File: src/rtl/branch_flag_resolver.sv
// Branch resolve unit: evaluates B.cond/CBZ/CBNZ/B against effective N/Z/C/V flags and sequences the flush.
// Optional saturating statistics counters are built only when BR_STATS_EN is defined.
module branch_flag_resolver #(
  parameter int FLUSH_CYCLES = 2,
  parameter int STAT_W       = 16
) (
  input  logic              clk,
  input  logic              reset,
  input  logic              br_valid,
  input  logic [1:0]        br_kind,
  input  logic [3:0]        br_cond,
  input  logic              reg_zero,
  input  logic              pipe_stall,
  input  logic              flags_pending,
  input  logic              fwd_flagEn,
  input  logic              fwd_neg,
  input  logic              fwd_zero,
  input  logic              fwd_overflow,
  input  logic              fwd_carry,
  input  logic              negFlag,
  input  logic              zeroFlag,
  input  logic              overflowFlag,
  input  logic              carry_outFlag,
  output logic              resolve_valid,
  output logic              take_branch,
  output logic              flush,
  output logic              stall_req,
  output logic              busy,
  output logic [STAT_W-1:0] taken_cnt,
  output logic [STAT_W-1:0] resolved_cnt,
  output logic [1:0]        dbgState
);

  // Handshake: a branch is consumed on a clock edge where the unit accepts it; while
  // stall_req is high the pipeline keeps br_valid/br_kind/br_cond stable in this stage.

  typedef enum logic [1:0] {
    IDLE  = 2'd0,
    WAIT  = 2'd1,
    FLUSH = 2'd2
  } state_t;

  localparam logic [2:0] FlushLoad = 3'(FLUSH_CYCLES - 1);

  state_t     state, nextState;
  logic [2:0] flushCnt, nextFlushCnt;
  logic       effN, effZ, effC, effV;
  logic       condMet, decision, isCond, accept;

  always_comb begin
    effN = fwd_flagEn ? fwd_neg      : negFlag;
    effZ = fwd_flagEn ? fwd_zero     : zeroFlag;
    effC = fwd_flagEn ? fwd_carry    : carry_outFlag;
    effV = fwd_flagEn ? fwd_overflow : overflowFlag;

    case (br_cond)
      4'h0:    condMet = effZ;
      4'h1:    condMet = !effZ;
      4'h2:    condMet = effC;
      4'h3:    condMet = !effC;
      4'h4:    condMet = effN;
      4'h5:    condMet = !effN;
      4'h6:    condMet = effV;
      4'h7:    condMet = !effV;
      4'h8:    condMet = effC && !effZ;
      4'h9:    condMet = !(effC && !effZ);
      4'hA:    condMet = (effN == effV);
      4'hB:    condMet = (effN != effV);
      4'hC:    condMet = !effZ && (effN == effV);
      4'hD:    condMet = !(!effZ && (effN == effV));
      default: condMet = 1'b1;
    endcase

    case (br_kind)
      2'b00:   decision = condMet;
      2'b01:   decision = reg_zero;
      2'b10:   decision = !reg_zero;
      default: decision = 1'b1;
    endcase
  end

  assign isCond = (br_kind == 2'b00);

  always_comb begin
    nextState    = state;
    nextFlushCnt = flushCnt;
    accept       = 1'b0;
    stall_req    = 1'b0;
    case (state)
      IDLE: begin
        stall_req = br_valid && isCond && flags_pending;
        if (br_valid && !pipe_stall) begin
          if (isCond && flags_pending) nextState = WAIT;
          else                         accept    = 1'b1;
        end
      end
      // The accept cycle itself releases the stall so the branch can leave the stage.
      WAIT: begin
        stall_req = flags_pending;
        if (!flags_pending) accept = 1'b1;
      end
      FLUSH: begin
        if (flushCnt == 3'd0) nextState    = IDLE;
        else                  nextFlushCnt = flushCnt - 3'd1;
      end
      default: nextState = IDLE;
    endcase

    if (accept) begin
      if (decision) begin
        nextState    = FLUSH;
        nextFlushCnt = FlushLoad;
      end else begin
        nextState = IDLE;
      end
    end
  end

  always_ff @(posedge clk or negedge reset) begin
    if (!reset) begin
      state         <= IDLE;
      flushCnt      <= 3'd0;
      resolve_valid <= 1'b0;
      take_branch   <= 1'b0;
    end else begin
      state         <= nextState;
      flushCnt      <= nextFlushCnt;
      resolve_valid <= accept;
      if (accept) take_branch <= decision;
    end
  end

  assign flush    = (state == FLUSH);
  assign busy     = (state != IDLE);
  assign dbgState = state;

`ifdef BR_STATS_EN
  // Counts advance on the accept edge so they line up with the resolve_valid pulse.
  always_ff @(posedge clk or negedge reset) begin
    if (!reset) begin
      taken_cnt    <= '0;
      resolved_cnt <= '0;
    end else if (accept) begin
      if (resolved_cnt != '1) resolved_cnt <= resolved_cnt + 1'b1;
      if (decision && taken_cnt != '1) taken_cnt <= taken_cnt + 1'b1;
    end
  end
`else
  assign taken_cnt    = '0;
  assign resolved_cnt = '0;
`endif

endmodule
File: config.mk
export PLATFORM = ihp-sg13g2
export DESIGN_NAME = branch_flag_resolver
export DESIGN_NICKNAME = d
export VERILOG_FILES = /design/src/rtl/branch_flag_resolver.sv
export SDC_FILE = /design/constraint.sdc
export NUM_CORES = 1
export LEC_CHECK = 0
export BUFFER_PORTS_ARGS = -buffer_cell sg13g2_buf_2
export CAP_MARGIN = 40
export CORE_AREA = 18 18 81 84
export DETAILED_ROUTE_END_ITERATION = 16
export DIE_AREA = 0 0 99 102
export PLACE_DENSITY = 0.75
export SYNTH_ARGS = -nofsm -noshare
export SYNTH_HDL_FRONTEND = slang
export SYNTH_SLANG_ARGS = --single-unit
File: constraint.sdc
create_clock -name clk -period 1 [get_ports clk]
set_input_delay 0.15 -clock clk [delete_from_list [all_inputs] [get_ports clk]]
set_output_delay 0.15 -clock clk [all_outputs]
set_load 0.01 [all_outputs]
Yosys cells after proc, flatten, opt, wreduce, memory -nomap -nowiden
Cells that the tools add are included.
Widths: inputs -> output; s select.
{ "totals": {"latchBits": 0, "romBits": 0, "word_cells": 69, "ram_bits": 0, "reg_bits": 7, "mem_count": 0} }
{ "op_classes": {"eq_ne": 23, "mux": 21, "n_lt_le_gt_ge": 0, "n_shift": 0, "div": 0, "n_addsub": 1, "multipliers": 0, "reduce_logical": 20, "n_bitwise": 0} }
{ "op_table": {"columns": ["op", "n"], "rows": [
  ["$eq 4x4->1 const B", 6],
  ["$eq 4x3->1 const B", 4],
  ["$pmux 1 s14", 1],
  ["$mux 3", 4],
  ["$mux 2", 5],
  ["$eq 4x2->1 const B", 2],
  ["$logic_not 1->1", 8],
  ["$mux 1", 7],
  ["$logic_and 1x1->1", 6],
  ["$ne 3x3->1 const B", 2],
  ["$pmux 2 s3", 1],
  ["$eq 2x1->1 const B", 2],
  ["$eq 2x2->1 const B", 2],
  ["$eq 4x1->1 const B", 1],
  ["$logic_not 2->1", 2],
  ["$logic_not 4->1", 1],
  ["$pmux 1 s2", 2],
  ["$reduce_and 4->1", 1],
  ["$logic_not 3->1", 1],
  ["$ne 3x1->1 const B", 1],
  ["$pmux 1 s3", 1],
  ["$sub 3x1->3 const B", 1],
  ["$ne 2x2->1 const B", 1],
  ["$reduce_bool 2->1", 1],
  ["other kinds (2)", 2]
]} }

Logic depth before layout (Yosys ltp)
Gate-level depths: netlist of the first run.
{ "logic_depth": {"ltp_word": 8, "depth_mapped": 6, "mapped_depth_nobuf": 5} }

Worst setup path before layout of the first run
No wires, ideal clock.
{ "synth_timing": {"kind": "input -> register", "from": "input port br_cond[1]", "to": "register flushCnt[2]", "setup_slack_ps": -1, "arrival_ps": 861, "required_ps": 860, "path_buffers": 1, "cell_stages": 6, "path_cell_list": "buf_16 mux2_1 mux4_1 mux2_1 a21oi_1 a221oi_1"} }
{ "synth_via": {"elab_chain_cells": 5, "word_cells_on_any_way": 18, "cone_classes": "13 x eq/ne; 4 x mux; 1 x reduce/logical"} }
{ "synth_rtl": {"columns": ["element", "line_no", "source"], "rows": [
  ["from (decl)", "11", "input logic [3:0] br_cond,"],
  ["$eq 4x4->1, or another cell as far along", "56", "case (br_cond)"],
  ["$pmux 1 s14 *", "56", null],
  ["$pmux 1 s3 *", "74", "case (br_kind)"],
  ["$mux 3 *", "110", "if (decision) begin"],
  ["$mux 3 *", "109", "if (accept) begin"],
  ["net nextFlushCnt[2]", "46", "logic [2:0] flushCnt, nextFlushCnt;"],
  ["to (signal assigned)", "127", "flushCnt <= nextFlushCnt;"],
  ["to (decl)", "46", null]
]} }
The timed path passes the listed nets; every way through them passes the cells marked *.
A chain may end at the register's enable or synchronous reset.

Worst setup path after layout of the first run
{ "layout_timing": {"from": "input port fwd_neg", "to": "register state[1] (netlist: dbgState[1])"} }
{ "layout_via": {"elab_chain_cells": 8, "word_cells_on_any_way": 10, "cone_classes": "2 x eq/ne; 5 x mux; 3 x reduce/logical"} }
{ "layout_rtl": {"columns": ["element", "line_no", "source"], "rows": [
  ["from (decl)", "16", "input logic fwd_neg,"],
  ["$mux 1 *", "51", "effN = fwd_flagEn ? fwd_neg : negFlag;"],
  ["$eq 1x1->1", "67, 69, 70", null],
  ["$logic_and 1x1->1", "69, 70", null],
  ["$logic_not 1->1", "70", "4'hD: condMet = !(!effZ && (effN == effV));"],
  ["$pmux 1 s14 *", "56", null],
  ["$pmux 1 s3 *", "74", null],
  ["$mux 2 *", "110", null],
  ["$mux 2 *", "109", null],
  ["to (signal assigned)", "126", "state <= nextState;"],
  ["to (decl)", "45", "state_t state, nextState;"]
]} }
Mark *: on every way between the ends. The rest lies on a longest branch, timed or not.

==> results of run 1 <==
-- kinds of logic (layout without fill, tap and decap cells) --
| logic type | after synthesis | count (layout) | synth area share [%] |
|---|---|---|---|
| mux | 11 | 11 | 18.5 |
| xor+xnor | 2 | 2 | 2.08 |
| compound gates | 16 | 16 | 11.9 |
| buf+inv | 42 | 56 | 24.0 |
| simple gates | 28 | 28 | 18.4 |
| other cells | 1 | 32 | 0.519 |
| flops | 7 | 7 | 24.5 |
-- power groups by stage --
stage / Sequential, mW / Clock (mW) / Combinational, mW
2_1_floorplan: 0.566 / 0 / 0.280
3_3_place_gp: 0.550 / 0 / 0.465
4_1_cts: 0.547 / 0.127 / 0.479
6_report: 0.547 / 0.126 / 0.493
5_1_grt: 0.554 / 0.141 / 0.547
3_5_place_dp: 0.550 / 0 / 0.480
-- placed cells by master, fill, tap and decap left out --
cell	synthesis	routed
o21ai_1	6	6
a221oi_1	3	3
and2_1	3	3
buf_2	0	30
nor3_1	3	2
nor2_1	5	5
nand2b_1	3	3
nand4_1	1	1
dfrbpq_1	7	7
a21o_1	1	1
mux2_1	8	8
buf_4	1	1
nor3_2	0	1
buf_1	32	16
and4_1	1	1
nand3_1	1	1
or3_1	1	1
mux4_1	3	3
or2_1	2	2
nor2b_1	3	3
nand2_1	3	3
xnor2_1	2	2
a22oi_1	1	1
nor4_2	0	1
a21oi_1	5	3
tielo	1	32
or4_1	1	1
inv_1	8	9
a21oi_2	0	2
-- worst max-delay path by stage --
stage,endpoint,cells past startpoint
final,dbgState[1],7
after global routing,dbgState[1],7
after CTS,flushCnt[1],6
after detailed placement,flushCnt[1],6
after global placement,flushCnt[1],6
after floorplan,flushCnt[1],6
-- layer usage --
metal   vias to the layer above  global-route usage (%)  part of all wire [%]
Metal4                        0                       0                  0.18
Metal5                        -                       0                     0
Metal2                      307                    12.6                    58
Metal1                      400                       -                     -
Metal3                        2                    6.35                    42
-- critical path, cell delays in order --
cell	delay [ns]
buf_2	0.07
buf_1	0.07
mux2_1	0.12
mux4_1	0.20
mux2_1	0.14
a21o_1	0.14
o21ai_1	0.10
-- layout make-up --
cell class                 instances  area [um^2]  area share [%]
clock buffer                       3         27.2            1.54
clock inverter                     1         5.44           0.308
tie                               32          232            13.1
inverter                           8         43.5            2.46
multi-input combinational         57          742            41.9
sequential                         7          343            19.4
timing repair buffer              44          376            21.2
-- state kept, by name, summed over array words and instances (netlist names) --
| register | flops |
|---|---|
| flushCnt | 3 |
| dbgState | 2 |
| resolve_valid | 1 |
| take_branch | 1 |
-- repair_timing --
action / 4_1_cts / 5_1_grt
gates resized for setup: 0 / 6
setup buffers: 0 / 1
setup endpoints to repair: 0 / 5
==> results by group, run 1 <==
Outcome
  • Status: complete, no violations

Placed design
  • Placement Setup Slack: -0.136 ns
  • Placed cell areas: 1700 um^2
  • Placed cells: 148
  • DP HPWL: 3.03 mm
  • RePlAce Congestion: 0.606
  • Port buffer count: 27

Floorplan
  • I/O pins: 60
  • Initial Util: 34.9%
  • Core box area: 4010 um^2
  • Die Wd: 99 um
  • Row count: 17
  • Height of the chip: ~100 um
  • Tap Count: 0
  • Die area: 10100 um^2

Finish
  • # fillers: between 200 and 300
  • Area growth, synth to finish: 26.5%
  • Antenna Cells: 0
  • Fin util: roughly 44%
  • Finished Cell Area: 1770 um^2
  • Nets: roughly 170
  • Post-route insts no fill: 152
  • Share of layout cells above drive strength 1: 23.0%

STA
  • Fin. max-slew vios: 0
  • Fmax: 1050 MHz
  • Period utilisation layout: roughly 95%
  • Hold Slack: roughly 0.24 ns
  • Final setup fails: 0
  • Max-fanout violation count: 0
  • Worst Tran Pin Value: 0.170 ns
  • Final hold violations: 0
  • Worst setup margin: 0.0496 ns
  • RSZ-0062 raised after global routing: false
  • Crit path time final: ~0.95 ns
  • Slew HR: 93.2%
  • Final setup skew: 0.000400 ns
  • TNS Setup: 0 ns

Power
  • Psw: 0.373 mW
  • Pleak: 143 nW
  • Sequential Power Share: 46.9%
  • Sw frac: about a third
  • Logic pwr share: 42.3%
  • PD cells: 660 nW/um^2
  • P_int: about 0.79 mW
  • Clk network pwr share: a little over a tenth
  • Final Power: 1.17 mW
  • Max VDD drop: 1.44 mV

GRT
  • Vias in the first global route: 755
  • Antenna violations before repair: 0
  • Grt ovf: 0
  • Overall global routing resource usage: under 10%
  • Global-route wire length before repair: 4.98 mm
  • Largest net degree at the start of global routing: 8

Logic synthesis
  • Most frequent cell after synthesis: buf_1
  • Top-area cell type share of the netlist area: 24.5%
  • Synth Instances: 107
  • Sequential fraction of the synthesis area: between 20% and 30%
  • Main area contributors after synthesis: dfrbpq_1 25%, buf_1 17%, mux2_1 10%
  • Mean post-synth cell area: 13.1 um^2
  • Flops & latches, synth: 7
  • Cell variety after synth: 27
  • Top FF cell, synth: dfrbpq_1
  • Synth Cell Area: 1400 um^2
  • Most frequent cells after synthesis: 32 x buf_1, 8 x inv_1, 8 x mux2_1
  • Synth area leader: dfrbpq_1
  • Yosys warns: 1

Drt
  • Post-route ant nets: 0
  • Metal4 Wirelength: 6 um
  • WL/cell: 22.2 um
  • 1st-pass router iterations: 4
  • Residual DRC count: 0
  • Vias per cell: roughly 4.7
  • Wire length on Metal2: 1.95 mm
  • Total wire length: 3.37 mm
  • DR iter-0 viols: 65
  • Total number of vias: 709
  • Routed wl Metal3: approximately 1.4 mm

Clock network
  • H-Tree Depth: 1
  • Hold_buf cts: 0
  • Clk root buf: buf_2
  • CTS max path bufs: 2
  • CTS tree: built
  • Clock transition at path regs: 0.04 ns
  • Latest clock arrival within the worst-skew pair: 0.15 ns
  • Cts bufs inserted: 3
  • CTS sink cnt: 7

Setup path
  • Critical path class: in -> reg
  • Arr. time, crit path: 0.97 ns
  • Worst setup path startpoint: fwd_neg
  • Worst reg2reg startpoint: dbgState[0]
  • Crit Path Max Fanout: 3
  • Crit end category: flop
  • Critical Path RT: 1.02 ns
  • Worst reg2reg setup slack: 0.10 ns
  • FF-to-FF path depth: 5
  • Critical Path Source Type: input port
  • R2R Path End: flushCnt[0]

Worst hold path
  • Min-Delay Path Class: in -> async

Flow run
  • Max-cap violation count: 0
Note: power is estimated with default switching activity, not from simulation.
==> run 2: changes to the inputs <==
- BUFFER_PORTS_ARGS: -buffer_cell sg13g2_buf_2 -> unset
- DONT_BUFFER_PORTS: unset -> 1
- PLACE_DENSITY: 0.75 -> 0.56
==> run 2 against run 1 <==
Effect of this change:
- clock power increased by 3%
- die area is the same
- clock skew up 0.0020 ns
==> results by group, run 2 (synthesized netlist as in run 1, its figures left out) <==
Flow run
  • Max-cap violation count: 0 (unchanged)

STA
  • Crit path time final: 0.904 ns (-0.0468 ns)
  • Worst Tran Pin Value: 0.212 ns (+0.0420 ns)
  • Final hold violations: 0 (unchanged)
  • Fmax: 1110 MHz (+5.2%)
  • Fin. max-slew vios: 0 (unchanged)
  • Final setup fails: 0 (unchanged)
  • Slew HR: 91.5% (-1.7 points)
  • Final setup skew: 0.00245 ns (+0.00205 ns)
  • Max-fanout violation count: 0 (unchanged)
  • TNS Setup: 0 ns (unchanged)
  • Worst setup margin: 0.0964 ns (+0.0468 ns)
  • Period utilisation layout: 90.4% (-4.7 points)

Finish
  • Commonest non-fill, non-tap cell in the layout: tielo
  • Commonest non-fill, non-tap cells in the layout: 32 x tielo, 9 x inv_1, 8 x mux2_1
  • # fillers: 273 (+1.5%)
  • Share of layout cells above drive strength 1: 4.42% (-19 points)
  • Antenna Cells: 0 (unchanged)
  • Top reg by flops: flushCnt
  • Max reg flops: 3 (unchanged)
  • Nets: 135 (-22%)
  • Post-route insts no fill: 113 (-26%)
  • Area growth, synth to finish: 1.43%
  • Fin util: 35.4% (-8.7 points)

Clock network
  • Cts bufs inserted: 3 (unchanged)
  • Clk root buf: buf_2
  • CTS max path bufs: 2 (unchanged)
  • Hold_buf cts: 0 (unchanged)
  • H-Tree Depth: 1 (unchanged)
  • Clock transition at path regs: 0.05 ns (about the same)
  • CTS sink cnt: 7 (unchanged)
  • Latest clock arrival within the worst-skew pair: 0.16 ns (about the same)
  • CTS tree: built

GRT
  • Global-route wire length before repair: 4.33 mm (-13%)
  • Overall global routing resource usage: 4.04% (-0.53 points)
  • Largest net degree at the start of global routing: 8 (unchanged)
  • Antenna violations before repair: 0 (unchanged)
  • Grt ovf: 0 (unchanged)
  • Vias in the first global route: 605 (-20%)

Drt
  • Routed wl Metal3: 1.17 mm (-17%)
  • Metal4 Wirelength: 13 um (+120%)
  • Post-route ant nets: 0 (unchanged)
  • DR iter-0 viols: 41 (-37%)
  • Wire length on Metal2: 1.78 mm (-9.0%)
  • Total wire length: 2.96 mm (-12%)
  • WL/cell: 26.2 um (+18%)
  • Vias per cell: 5.02 (+7.6%)
  • Residual DRC count: 0 (unchanged)
  • 1st-pass router iterations: 5 (+1)
  • Total number of vias: 567 (-20%)

Floorplan
  • Die area: 10100 um^2 (unchanged)
  • Core box area: 4010 um^2 (unchanged)
  • Initial Util: 34.9% (unchanged)
  • Height of the chip: 102 um (unchanged)
  • Row count: 17 (unchanged)
  • Die Wd: 99 um (unchanged)
  • I/O pins: 60 (unchanged)
  • Tap Count: 0 (unchanged)

Setup path
  • Worst path max stage delay: 0.21 ns (about the same)
  • CP Cell Sequence: inv_1, a21oi_1, nand4_1, or3_1, o21ai_1
  • Crit Path Max Fanout: 3 (unchanged)
  • Critical Path RT: 1.03 ns (about the same)
  • Slowest-stage cell, CP: or3_1
  • Critical path class: reg -> reg
  • Crit end category: flop
  • Arr. time, crit path: 0.94 ns (-0.03 ns)
  • Critical Path Source Type: flop

Worst hold path
  • Min-Delay Path Class: in -> async

Placed design
  • Placement Setup Slack: -0.0655 ns (+0.0706 ns)
  • RePlAce Congestion: 0.571 (-5.8%)
  • Placed cells: 109 (-26%)
  • Port buffer count: 0 (-100%)
  • DP HPWL: 2.66 mm (-12%)

Outcome
  • Status: complete, no violations

Power
  • PD cells: 726 nW/um^2 (+10%)
  • Final Power: 1.03 mW (-12%)
  • Max VDD drop: 3.57 mV (+150%)
  • Pleak: 164 nW (+14%)
==> run 2: cell count changes in the layout (fill, tap and decap cells not counted), sizes merged <==
cell  change
buf      -39
==> run 2: area by class of cell <==
type / count / area [um^2] / area share (%)
timing repair buffer: 5 / 36.3 / 2.56
clock inverter: 1 / 5.44 / 0.384
tie: 32 / 232 / 16.4
clock buffer: 3 / 27.2 / 1.92
sequential: 7 / 343 / 24.2
multi-input combinational: 57 / 731 / 51.5
inverter: 8 / 43.5 / 3.07
==> run 2: path summary, 6_finish.rpt <==
path	from	endpoint	slack [ns]	depth (start not counted)
max reg2reg	dbgState[0]	dbgState[1]	0.1	5
min reg2reg	flushCnt[2]	flushCnt[2]	0.31	2
min in group clk	flags_pending	resolve_valid	0.15	3
max in group asynchronous	reset	flushCnt[2]	0.89	0
min	reset	resolve_valid	0.09	0
max	dbgState[0]	dbgState[1]	0.1	5
==> run 2: stage by stage <==
step / hold WS, ns / area [um^2]
2_1_floorplan: 0.247 / 1620
3_3_place_gp: 0.250 / 1370
3_5_place_dp: 0.250 / 1370
4_1_cts: 0.0872 / 1400
5_1_grt: 0.0753 / 1420
6_report: 0.0852 / 1420
==> run 2: power by group <==
part	switching (mW)	internal, mW
clock network	0.0675	0.0622
logic	0.203	0.144
registers	0.0463	0.507
==> run 2: worst max-delay path, delay by kind of cell (launching register included) <==
family,cells,cell delay [ns]
buf+inv,1,0.04
compound gates,2,0.18
flops,1,0.19
simple gates,2,0.37
==> run 2: routing by layer <==
| metal | track usage (%) | share of wire [%] |
|---|---|---|
| Metal2 | 10.9 | 60 |
| Metal3 | 5.80 | 40 |
| Metal4 | 0 | 0.44 |
| Metal5 | 0 | 0 |
==> run 2: what timing repair did <==
item                                    in CTS  in global routing
endpoints found under the setup margin       0                  2
setup buffers                                0                  0
resized for setup                            0                  2
